<file path="src/rtl/debug_pkg.sv">
// Shared debug-port definitions: command codes, FSM state encoding, register index width.
package debug_pkg;
    localparam int REG_SEL_W = 4;

    typedef enum logic [1:0] {
        DBG_NONE = 2'b00,
        DBG_STOP = 2'b01,
        DBG_STEP = 2'b10,
        DBG_RUN  = 2'b11
    } dbg_mode_t;

    typedef enum logic [1:0] {
        RUNNING  = 2'b00,
        STOPPING = 2'b01,
        STOPPED  = 2'b10,
        STEPPING = 2'b11
    } dbg_state_t;
endpackage

</file>
<file path="src/rtl/debug_wbuf.sv">
// One-entry deferred debug write buffer; a push to a full buffer that is not popping
// in the same cycle replaces the entry and pulses overwrite.
module debug_wbuf
    import debug_pkg::*;
#(
    parameter int DATA_WIDTH = 16
) (
    input  logic                  clk,
    input  logic                  rst_n,
    input  logic                  push,
    input  logic [REG_SEL_W-1:0]  sel,
    input  logic [DATA_WIDTH-1:0] data,
    input  logic                  pop,
    output logic                  full,
    output logic [REG_SEL_W-1:0]  out_sel,
    output logic [DATA_WIDTH-1:0] out_data,
    output logic                  overwrite
);
    assign overwrite = push && full && !pop;

    always_ff @(posedge clk or negedge rst_n) begin
        if (!rst_n) begin
            full     <= 1'b0;
            out_sel  <= '0;
            out_data <= '0;
        end else if (push) begin
            full     <= 1'b1;
            out_sel  <= sel;
            out_data <= data;
        end else if (pop) begin
            full     <= 1'b0;
        end
    end
endmodule

</file>
<file path="src/rtl/cpu_debug_port.sv">
// Per-core debug responder: run/stop/step FSM gating issue, 1-cycle registered reads,
// and register writes that are deferred until the core is stopped.
module cpu_debug_port
    import debug_pkg::*;
#(
    parameter int DATA_WIDTH    = 16,
    parameter bit START_RUNNING = 1'b0
) (
    input  logic                  clk,
    input  logic                  rst_n,
    input  logic [1:0]            cpu_mode,
    input  logic [REG_SEL_W-1:0]  reg_sel,
    input  logic                  reg_we,
    input  logic [DATA_WIDTH-1:0] reg_wdata,
    output logic                  reg_stopped,
    output logic [DATA_WIDTH-1:0] reg_rdata,
    output logic                  core_run,
    input  logic                  core_idle,
    input  logic                  core_retire,
    output logic [REG_SEL_W-1:0]  core_reg_sel,
    output logic                  core_reg_we,
    output logic [DATA_WIDTH-1:0] core_reg_wdata,
    input  logic [DATA_WIDTH-1:0] core_reg_rdata,
    output logic                  dbg_overrun
);
    localparam dbg_state_t RESET_STATE = START_RUNNING ? RUNNING : STOPPED;

    dbg_state_t            state;
    logic                  buf_full;
    logic [REG_SEL_W-1:0]  buf_sel;
    logic [DATA_WIDTH-1:0] buf_data;
    logic                  buf_overwrite;
    logic                  commit;
    logic                  direct_wr;
    logic                  push;
    logic                  is_run;

    assign is_run = (cpu_mode == DBG_RUN);

    // A buffered write always takes precedence; a new strobe in that cycle queues behind it.
    assign commit    = (state == STOPPED) && buf_full;
    assign direct_wr = reg_we && (state == STOPPED) && !buf_full;
    assign push      = reg_we && !direct_wr;

    debug_wbuf #(.DATA_WIDTH(DATA_WIDTH)) u_wbuf (
        .clk       (clk),
        .rst_n     (rst_n),
        .push      (push),
        .sel       (reg_sel),
        .data      (reg_wdata),
        .pop       (commit),
        .full      (buf_full),
        .out_sel   (buf_sel),
        .out_data  (buf_data),
        .overwrite (buf_overwrite)
    );

    assign core_reg_we    = commit || direct_wr;
    assign core_reg_sel   = commit ? buf_sel : reg_sel;
    assign core_reg_wdata = commit ? buf_data : (direct_wr ? reg_wdata : '0);

    assign core_run    = (state == RUNNING) || (state == STEPPING);
    assign reg_stopped = (state == STOPPED);

    always_ff @(posedge clk or negedge rst_n) begin
        if (!rst_n) begin
            state <= RESET_STATE;
        end else begin
            case (state)
                RUNNING:  if (cpu_mode == DBG_STOP) state <= STOPPING;
                STOPPING: if (is_run) state <= RUNNING;
                          else if (core_idle) state <= STOPPED;
                STOPPED:  if (is_run) state <= RUNNING;
                          else if (cpu_mode == DBG_STEP) state <= STEPPING;
                STEPPING: if (cpu_mode == DBG_STOP) state <= STOPPING;
                          else if (is_run) state <= RUNNING;
                          else if (core_retire) state <= STOPPING;
                default:  state <= RESET_STATE;
            endcase
        end
    end

    always_ff @(posedge clk or negedge rst_n) begin
        if (!rst_n) begin
            reg_rdata   <= '0;
            dbg_overrun <= 1'b0;
        end else begin
            reg_rdata <= core_reg_rdata;
            if (buf_overwrite)
                dbg_overrun <= 1'b1;
            else if (is_run)
                dbg_overrun <= 1'b0;
        end
    end
endmodule

</file>
<file path="config.mk">
export PLATFORM = asap7
export DESIGN_NAME = cpu_debug_port
export DESIGN_NICKNAME = d
export VERILOG_FILES = /design/src/rtl/debug_pkg.sv /design/src/rtl/debug_wbuf.sv /design/src/rtl/cpu_debug_port.sv
export SDC_FILE = /design/constraint.sdc
export NUM_CORES = 1
export LEC_CHECK = 0
export ABC_AREA = 1
export BUFFER_PORTS_ARGS = -buffer_cell BUFx2_ASAP7_75t_R
export CAP_MARGIN = 20
export CORE_ASPECT_RATIO = 0.75
export CORE_MARGIN = 1
export CORE_UTILIZATION = 50
export CORNER = TC
export CTS_CLUSTER_DIAMETER = 20
export DETAILED_ROUTE_END_ITERATION = 8
export PLACE_DENSITY = 0.81
export SETUP_SLACK_MARGIN = 30.0
export SYNTH_ARGS = -nofsm -noshare
export SYNTH_HDL_FRONTEND = slang
export SYNTH_SLANG_ARGS = --single-unit
</file>
<file path="constraint.sdc">
# times in ps, capacitances in fF
create_clock -name clk -period 310 [get_ports clk]
set_input_delay 93 -clock clk [delete_from_list [all_inputs] [get_ports clk]]
set_output_delay 93 -clock clk [all_outputs]
set_load 5 [all_outputs]
</file>
After elaboration in Yosys (flattened, before gate mapping)
Index checks and enable logic that the tools add are counted.

storage, ports and cells
  output and inout bits = 40
  word-level logic and storage cells = 47
  bits of input ports = 43
  register bits = 40

operators by class
  reductions and logical operators = 15
  equal/unequal tests = 10
  multiplexer cells = 16

operators by type and width
  operator              number
  $mux W16              2
  $mux W2               8
  $eq A2 B2 Y1 const B  4
  $pmux W2 S4           1
  $logic_and A1 B1 Y1   6
  $eq A2 B1 Y1 const B  2
  $mux W1               4
  $mux W4               1
  $ne A4 B3 Y1 const B  1
  $reduce_and A4 Y1     1
  $reduce_bool A2 Y1    2
  $logic_not A1 Y1      3
  $ne A3 B1 Y1 const B  1
  $ne A3 B3 Y1 const B  1
  $logic_not A2 Y1      1
  $logic_or A1 B1 Y1    2
  $ne A2 B1 Y1 const B  1

Longest topological paths before layout
Gate-level depths: netlist of the first run.

  word-level depth = 8
  mapped depth = 8
  depth with buffers taken out = 6

Cells and area by module
From an unflattened synthesis of the first run, not the netlist that was laid out.

unflattened totals
  cells, all modules = 202
  area total of the unflattened synthesis = 31.580 um2

modules (own cells, without submodules)
  module          cells each  seq. area each (um2)  times used  area an instance (um2)
  cpu_debug_port  111         7.203                 1           16.767
  debug_wbuf      91          7.961                 1           14.813

Worst setup path after synthesis of the first run
Ideal clock, no wire load.

  kind = reg-to-output
  start point = reg state[1]
  end point = out core_reg_wdata[0]
  cell stages (with the launch flop) = 7
  arrival time = 218.5 ps
  required time = 217.0 ps
  setup slack = -1.5 ps
  cell sequence = DFFASRHQNx1 > BUFx4f > INVx3 > AND3x1 > BUFx3 > BUFx2 > AO32x1

on the way
  cells in the longest elaborated chain, start to end = 5
  elaborated cells on any way between the ends = 6
  those cells by class = eq/ne: 1; mux: 2; reduce/logical: 3

ends and longest elaborated chain
  what                              line                                        RTL
  start: declaration                cpu_debug_port.sv:28                        dbg_state_t state;
  start signal: assignment          cpu_debug_port.sv:67                        state <= RESET_STATE;
  start signal: assignment          cpu_debug_port.sv:70                        RUNNING: if (cpu_mode == DBG_STOP) state <= STOPPING;
  start signal: assignment          cpu_debug_port.sv:71                        STOPPING: if (is_run) state <= RUNNING;
  $eq A2 B2 Y1 *                    cpu_debug_port.sv:41, cpu_debug_port.sv:42
  $logic_and A1 B1 Y1 (2 in a row)  cpu_debug_port.sv:42                        assign direct_wr = reg_we && (state == STOPPED) && !buf_full;
  $mux W16                          cpu_debug_port.sv:60                        assign core_reg_wdata = commit ? buf_data : (direct_wr ? reg_wdata : '0);
  $mux W16 *                        cpu_debug_port.sv:60
  end: declaration                  cpu_debug_port.sv:22                        output logic [DATA_WIDTH-1:0] core_reg_wdata,

Mark *: on every way between the ends. The rest lies on a longest branch, timed or not.

Worst setup path in the final report of the first run
  start point = reg state[1]
  end point = out core_reg_wdata[9]

The elaborated chain is that of the path after synthesis.

==> results.json, run 1 <==
{
  "clk_latency_ps": 52,
  "ys_seq_elements": 40,
  "path_max_fanout": 7,
  "nNetsFinal": 381,
  "ios": 83,
  "overflow": 0,
  "min_path_type": "primary input to flop",
  "drtIter0Drc": 25,
  "avgSynthCellArea_um2": 0.142,
  "synth_area_leaders": "DFFASRHQNx1 (53%), INVx1 (7.2%), NAND2x1 (7.1%), AO32x1 (6.9%), OA21x2 (6.1%)",
  "synth.distinct_cells": 24,
  "rsz0062_at_grt": "yes",
  "cp_data_required_time_ps": 217,
  "path_class": "flop to primary output",
  "dpl_cell_area_um2": 37.8,
  "vias": 2270,
  "dpl.hpwl_um": 467,
  "crit_path_start_kind": "flop",
  "fin_ws_ps": -43.5,
  "slew_violations": 0,
  "area_delta_synth_final_pct": 44.5,
  "timing.hold.ws_ps": 34.3,
  "cp_top_family": "flip-flops",
  "finalSetupTns_ps": -879,
  "worstSetupEndpointType": "primary output",
  "route.m3.wl_um": 292,
  "tightest_slew_ps": 75.4,
  "finalHoldViolCount": 0,
  "die-area_um2": 91.6,
  "outcome": "finished with violations",
  "routed_wl_um": 620,
  "clock_sinks": 40,
  "drc_errors": 0,
  "syn_inst": 201,
  "max-vdd-ir-drop_mv": 8.83,
  "grt_pass1_wl_um": 980,
  "initial_core_util": 0.528,
  "routedWlPerCell_um": 1.61,
  "cp_num_buf_inv": 3,
  "numPortBuffers": 82,
  "ant_nets": 0,
  "fin_util": 0.763,
  "track_usage": 0.0873,
  "finalSetupViolations": 23,
  "die_w_um": 10.7,
  "fmax_mhz": 2830,
  "grt_pass1_vias": 2179,
  "wl_m2_um": 201,
  "first_pass_iters": 4,
  "core-area_um2": 54.0,
  "static-leakage-power_nw": 30.9,
  "tritoncts": "built",
  "dr_wl_m4_um": 78,
  "power_uw": 722,
  "yosys_warnings": 1,
  "num_rows": 23,
  "numCtsBuffers": 5,
  "cts_buffer_depth": 2,
  "place.gp.congestion": 0.504,
  "slew-limit-headroom": 0.764,
  "post-route-min-period_ps": 354,
  "final_area_um2": 41.2,
  "antenna_cells": 0,
  "cp_slowest_cell": "DFFASRHQNx1",
  "grt_max_degree": 31,
  "synth_top_area_cell": "DFFASRHQNx1",
  "finalCritPeriodShare": 1.14,
  "skew_ps": 4.50,
  "max_cap_viol_count": 0,
  "ys_seq_area_frac": 0.531,
  "die-height_um": 8.54,
  "synth_top_area_share": 0.531,
  "power_density_nw_per_um2": 17500,
  "drive_above_1_share": 0.476,
  "htreeDepth": 2,
  "clk_pin_slew_ps": 34,
  "path_cells": "INVx4, AND3x4, BUFx3, AO32x2, BUFx4f",
  "hold_buffers": 0,
  "synth_area_um2": 28.5,
  "cp_data_arrival_time_ps": 261,
  "cts-root-buf": "BUFx2",
  "violations": "setup timing",
  "viasPerCell": 5.91,
  "slowest_delay_ps": 76
}
## area by class of cell
cell class / count / area, um^2
flip-flops and latches: 40 / 15.2
fillers: 283 / 12.8
multi-input cells: 97 / 10.4
repair buffers: 104 / 9.62
inverters: 50 / 2.29
tie cells: 40 / 1.75
well taps: 46 / 1.34
clock buffers: 7 / 0.642
## registers in the layout, indices dropped and copies added (netlist names)
| register | flops |
|---|---|
| u_wbuf.out_sel | 4 |
| u_wbuf.full | 1 |
| reg_rdata | 16 |
| dbg_overrun | 1 |
| u_wbuf.out_data | 16 |
| state | 2 |
## path summary, 6_finish.rpt
check | cells past startpoint | to | slack (ps) | from
max | 5 | core_reg_wdata[9] | -44 | state[1]$_DFFE_PN1P_
min | 1 | reg_rdata[8]$_DFF_PN0_ | 34 | core_reg_rdata[8]
max in group asynchronous | 2 | reg_rdata[12]$_DFF_PN0_ | 198 | rst_n
max reg2reg | 8 | u_wbuf.out_data[14]$_DFFE_PN0P_ | 42 | state[0]$_DFFE_PN0P_
min in group asynchronous | 1 | reg_rdata[11]$_DFF_PN0_ | 39 | rst_n
min reg2reg | 2 | dbg_overrun$_DFFE_PN0P_ | 66 | dbg_overrun$_DFFE_PN0P_
## what timing repair did
action	CTS	global route
endpoints found under the setup margin	23	23
pin swaps	2	1
gates cloned	2	0
setup buffers	8	1
gates resized for setup	68	0
## cell families (layout without fill, tap and decap cells)
kind of cell	after synthesis	after routing	synth area share
simple gates	50	50	0.168
compound gates	46	46	0.172
flops	40	40	0.531
buf+inv	63	161	0.122
fa+ha+maj	1	1	0.00460
other cells	1	40	0.00153
## where the power goes
part	total, mW	switching [mW]	leakage [nW]	internal, mW
Combinational	0.452	0.228	22.8	0.224
Clock	0.0788	0.0457	0.716	0.0331
Sequential	0.191	0.0201	7.32	0.171
Total	0.722	0.293	30.9	0.428
## layout by cell type, fill, tap and decap left out, types with 2 or more instances in the layout
cell         count
BUFx2           66
INVx1           47
DFFASRHQNx1     40
TIEHIx1         40
NAND2x1         23
BUFx6f          21
OA21x2          17
BUFx3           17
AO32x2          15
NOR2x1          15
AO21x2           8
BUFx4f           6
NOR3x1           3
INVx4            2
AND3x4           2
AO32x1           2
AOI21x1          2
NAND3x1          2
## synth_stat cells
| library cell | number |
|---|---|
| BUFx4f | 2 |
| INVx3 | 2 |
| NOR3x1 | 3 |
| MAJx2 | 1 |
| AOI21x1 | 2 |
| AO21x2 | 4 |
| NOR2x2 | 1 |
| AO21x1 | 5 |
| AO32x1 | 17 |
| DFFASRHQNx1 | 40 |
| OR2x2 | 1 |
| AND3x1 | 3 |
| INVx2 | 1 |
| BUFx3 | 3 |
| BUFx6f | 2 |
| AND2x2 | 2 |
| NAND2x1 | 23 |
| OAI21x1 | 1 |
| TIEHIx1 | 1 |
| BUFx2 | 6 |
| NOR2x1 | 15 |
| NAND3x1 | 2 |
| OA21x2 | 17 |
| INVx1 | 47 |
## per-stage QoR
stage / worst slack [ps] / cells
finish: -43.5 / 384
floorplan: 16.5 / 240
CTS: -39.9 / 383
global route: -51.5 / 384
global placement: 10.3 / 366
detailed placement: 6.96 / 366
## worst reg2reg max path, delay by kind of cell, from the launching register on
family / cells / stage delay [ps]
and+or+nand+nor: 2 / 44
AOI/OAI and AO/OA: 2 / 37
buffers and inverters: 4 / 92
DFF: 1 / 79
## per-layer routing
layer | global-route usage | part of all wire | up-vias
M7 | 0 | 0 | -
M2 | 0.173 | 0.32 | 1166
M5 | 0.0460 | 0.076 | 0
M3 | 0.174 | 0.47 | 191
M6 | 0 | 0 | 0
M4 | 0.0396 | 0.13 | 53
M1 | - | - | 860
No activity file was read; power rests on OpenSTA's default activity.
==> inputs of run 2 (changes only) <==
- CORE_UTILIZATION: 50 -> 45
- PLACE_DENSITY: 0.81 -> 0.77
- clock period: 310 -> 300 ps (I/O delays scaled with it)
==> run 2 against run 1 <==
Compared with the run above: the run still ends with setup timing unresolved; final cell count rose by 1.0%; combinational power grew 3%; critical path type unchanged; sequential cell count did not move; non-clock buffer count fell by 1; first-iteration DRC count grew 32%; clock skew increased by 0.19 ps; total power grew 7.0%; register-to-register slack worse by 13 ps; clock power rose by 35%; wire length increased by 0.81%.
==> results.json, run 2 (same netlist as run 1, synthesis figures left out) <==
{
  "crit_path_start_kind": "flop",
  "cts-root-buf": "BUFx2",
  "finalCritPeriodShare": 1.16,
  "cp.depth": 5,
  "die_w_um": 11.2,
  "core-area_um2": 61.6,
  "antenna_cells": 0,
  "slew_violations": 0,
  "cp_top_family": "flip-flops",
  "cp_data_arrival_time_ps": 258,
  "rsz0062_at_grt": "yes",
  "multi_input_area_um2": 10.9,
  "initial_core_util": 0.463,
  "path_class": "flop to primary output",
  "drive_above_1_share": 0.503,
  "cp_data_required_time_ps": 210,
  "routedWlPerCell_um": 1.61,
  "tritoncts": "built",
  "finalSetupViolations": 23,
  "slew-limit-headroom": 0.676,
  "slowest_delay_ps": 75,
  "dpl.hpwl_um": 439,
  "rrSetupSlack_ps": 30,
  "fill_cells": 329,
  "dpl_cell_area_um2": 37.8,
  "fmax_mhz": 2870,
  "post-route-min-period_ps": 348,
  "final_area_um2": 42.2,
  "clk_pin_slew_ps": 36,
  "dp_slack_ps": 1.80,
  "grt_max_degree": 31,
  "grt_pass1_vias": 2057,
  "track_usage": 0.0736,
  "static-leakage-power_nw": 31.7,
  "skew_ps": 4.68,
  "cp_slowest_cell": "DFFASRHQNx1",
  "viasPerCell": 5.82,
  "hold_path_depth": 1,
  "grt_pass1_wl_um": 921,
  "overflow": 0,
  "first_pass_iters": 2,
  "rr_worst_depth": 8,
  "tightest_slew_ps": 104,
  "num_rows": 25,
  "regArea_um2": 15.2,
  "power_density_nw_per_um2": 18300,
  "place.gp.congestion": 0.501,
  "drtIter0Drc": 33,
  "reg.largest.list": "reg_rdata (16), u_wbuf.out_data (16), u_wbuf.out_sel (4)",
  "fin_ws_ps": -48.3,
  "nNetsFinal": 380,
  "ant_nets": 0,
  "hold_buffers": 0,
  "path_cells": "INVx4, AND3x4, BUFx3, AO32x2, BUFx4f",
  "finalHoldViolCount": 0,
  "worstSetupEndpointType": "primary output",
  "die-area_um2": 99.6,
  "numCtsBuffers": 5,
  "cp_num_buf_inv": 3,
  "area_delta_synth_final_pct": 47.7,
  "htreeDepth": 2,
  "clk_latency_ps": 53,
  "clock_sinks": 40,
  "violations": "setup timing",
  "min_path_type": "primary input to flop",
  "numPortBuffers": 82,
  "max_cap_viol_count": 0,
  "max-vdd-ir-drop_mv": 4.85,
  "cts_buffer_depth": 2,
  "ios": 83,
  "layout_common_cells": "BUFx2 (64), INVx1 (47), DFFASRHQNx1 (40), TIEHIx1 (40), BUFx6f (19)",
  "vias": 2257,
  "drc_errors": 0,
  "layout_commonest_cell": "BUFx2",
  "outcome": "finished with violations",
  "routed_wl_um": 625,
  "path_max_fanout": 6,
  "die-height_um": 8.90
}
[run 2: changes by cell type in the layout (fill, tap and decap cells not counted)]
cell     delta
BUFx3       -3
BUFx2       -2
AND3x1      +1
BUFx10      +2
NAND2x2    +10
NAND2x1    -10
BUFx8       +1
BUFx4f      +4
AND3x4      -1
BUFx6f      -2
[run 2: per-layer routing]
metal	track usage	vias to the layer above	wire (um)
M3	0.139	154	295
M6	0	0	0
M5	0.0416	0	43
M2	0.151	1189	210
M1	-	859	-
M7	0	-	0
M4	0.0311	55	76
[run 2: power breakdown]
group,switching (mW),internal [mW]
logic,0.236,0.230
clock network,0.0500,0.0559
registers,0.0235,0.177
[run 2: final timing paths]
check | start | end
worst max-delay path | state[1]$_DFFE_PN1P_ | core_reg_wdata[12]
worst min-delay path | core_reg_rdata[7] | reg_rdata[7]$_DFF_PN0_
worst max register to register | state[0]$_DFFE_PN0P_ | u_wbuf.out_data[11]$_DFFE_PN0P_
worst min register to register | dbg_overrun$_DFFE_PN0P_ | dbg_overrun$_DFFE_PN0P_
max in group asynchronous | rst_n | reg_rdata[14]$_DFF_PN0_
min in group asynchronous | rst_n | reg_rdata[13]$_DFF_PN0_
[run 2: layout make-up]
type	count	area share
clock buffer	8	0.0225
multi-input combinational	97	0.258
tap	50	0.0346
timing repair buffer	103	0.229
tie	40	0.0415
sequential	40	0.360
inverter	50	0.0543
[run 2: per-stage QoR]
| stage | utilization | power [mW] | TNS, ps | hold WS, ps | cells |
|---|---|---|---|---|---|
| final | 0.684 | 0.772 | -990 | 30.1 | 388 |
| after global placement | 0.614 | 0.564 | 0 | 68.2 | 369 |
| after detailed placement | 0.614 | 0.567 | 0 | 69.0 | 369 |
| after CTS | 0.667 | 0.755 | -987 | 29.4 | 385 |
| after global routing | 0.684 | 0.793 | -1174 | 25.0 | 388 |
| after floorplan | - | 0.496 | 0 | 63.3 | 240 |
[run 2: worst register-to-register path: cells and delay by family, from the launching register on]
kind / cells / stage delay (ps)
AOI/OAI and AO/OA: 2 / 47
buffers and inverters: 4 / 101
DFF: 1 / 77
and+or+nand+nor: 2 / 29
[run 2: repair_timing]
action                                  in CTS  in global routing
endpoints found under the setup margin      23                 33
gates resized for setup                     65                 17
setup buffers                                6                  1
cloned                                       2                  2
hold endpoints to repair                     0                  0
pin swaps                                    2                  9
==> inputs of run 3 (changes only) <==
- RECOVER_POWER: default -> 100
==> run 3 against run 2 <==
Compared with the run above: the flow still finishes with violations (setup timing); sequential share of layout area is 0.29 points higher; register-to-register slack got worse by 25 ps; wire length unchanged; via count down 1.4%; critical path type unchanged; largest cell class unchanged; highest routed layer unchanged.
==> results.json, run 3 (same netlist as run 1, synthesis figures left out) <==
{
  "fill_cells": 333,
  "r2r_start": "state[1]$_DFFE_PN1P_",
  "dpl.hpwl_um": 439,
  "reg.largest.list": "reg_rdata (16), u_wbuf.out_data (16), u_wbuf.out_sel (4)",
  "power_uw": 764,
  "timing.hold.ws_ps": 30.1,
  "die_w_um": 11.2,
  "worstSetupEndpointType": "primary output",
  "post-route-min-period_ps": 349,
  "grt_max_degree": 31,
  "path_class": "flop to primary output",
  "fmax_mhz": 2870,
  "rsz0062_at_grt": "yes",
  "min_from": "core_reg_rdata[7]",
  "slew_violations": 0,
  "dpl_cell_area_um2": 37.8,
  "num_rows": 25,
  "route.m3.wl_um": 297,
  "fin_ws_ps": -48.5,
  "skew_ps": 4.43,
  "clk_pin_slew_ps": 36,
  "die-height_um": 8.90,
  "drtIter0Drc": 32,
  "drc_errors": 0,
  "viasPerCell": 5.73,
  "dr_wl_m4_um": 76,
  "power_density_nw_per_um2": 18300,
  "static-leakage-power_nw": 31.2,
  "area_delta_synth_final_pct": 46.6,
  "ant_nets": 0,
  "layout_common_cells": "BUFx2 (66), INVx1 (48), DFFASRHQNx1 (40), TIEHIx1 (40), OA21x2 (17)",
  "placed_cells": 369,
  "grt_pass1_wl_um": 921,
  "track_usage": 0.0736,
  "vias": 2225,
  "max_cap_viol_count": 0,
  "finalCritPeriodShare": 1.16,
  "initial_core_util": 0.463,
  "cp_data_required_time_ps": 210,
  "fin_util": 0.679,
  "tritoncts": "built",
  "overflow": 0,
  "dp_slack_ps": 1.80,
  "max-vdd-ir-drop_mv": 4.82,
  "die-area_um2": 99.6,
  "antenna_cells": 0,
  "final_area_um2": 41.8,
  "finalHoldViolCount": 0,
  "grt_pass1_vias": 2057,
  "routedWlPerCell_um": 1.61,
  "cts_buffer_depth": 2,
  "violations": "setup timing",
  "outcome": "finished with violations",
  "crit_path_start_kind": "flop",
  "finalSetupViolations": 23,
  "finalSetupTns_ps": -1029,
  "ios": 83,
  "nNetsFinal": 380,
  "crit_start": "state[1]$_DFFE_PN1P_",
  "layout_commonest_cell": "BUFx2",
  "min_path_type": "primary input to flop",
  "tightest_slew_ps": 101,
  "first_pass_iters": 3,
  "drive_above_1_share": 0.494,
  "slew-limit-headroom": 0.683,
  "place.gp.congestion": 0.501,
  "wl_m2_um": 207,
  "numPortBuffers": 82,
  "cp_data_arrival_time_ps": 259,
  "htreeDepth": 2,
  "cts-root-buf": "BUFx2",
  "final_cell_count_no_fill": 388,
  "path_max_fanout": 6,
  "clk_latency_ps": 53,
  "numCtsBuffers": 5,
  "clock_sinks": 40,
  "core-area_um2": 61.6,
  "routed_wl_um": 625
}
[run 3: path summary, 6_finish.rpt]
| kind | to | slack [ps] | depth (start not counted) |
|---|---|---|---|
| max | core_reg_wdata[12] | -49 | 5 |
| min | reg_rdata[7]$_DFF_PN0_ | 30 | 1 |
| max reg2reg | u_wbuf.out_data[8]$_DFFE_PN0P_ | 4 | 8 |
| min reg2reg | u_wbuf.out_data[1]$_DFFE_PN0P_ | 67 | 2 |
| max in group asynchronous | reg_rdata[14]$_DFF_PN0_ | 161 | 2 |
| min in group asynchronous | reg_rdata[13]$_DFF_PN0_ | 44 | 1 |
[run 3: cell type report]
type	count	area, um^2	share of cell area
Sequential cell	40	15.2	0.363
Multi-Input combinational cell	97	10.8	0.257
Timing Repair Buffer	103	9.46	0.226
Inverter	50	2.27	0.0544
Tie cell	40	1.75	0.0418
Tap cell	50	1.46	0.0349
Clock buffer	8	0.948	0.0227
[run 3: worst max-delay path, stage by stage (launching register included)]
cell and delay (ps):
DFFASRHQNx1 75, INVx4 12, AND3x4 32, BUFx3 24, AO32x2 38, BUFx4f 23
[run 3: repair_timing]
action                     in CTS  in global routing
hold endpoints to repair        0                  0
setup buffers                   6                  1
cloned                          2                  2
setup endpoints to repair      23                 33
pin swaps                       2                  9
resized for setup              65                 17
hold buffers                    0                  0
[run 3: report_power, final]
part	internal [mW]	switching, mW
combinational	0.225	0.233
clock	0.0559	0.0498
sequential	0.177	0.0232
[run 3: layer usage]
layer,share of wire,track usage
M3,0.48,0.139
M6,0,0
M2,0.33,0.151
M7,0,0
M4,0.12,0.0311
M5,0.069,0.0416
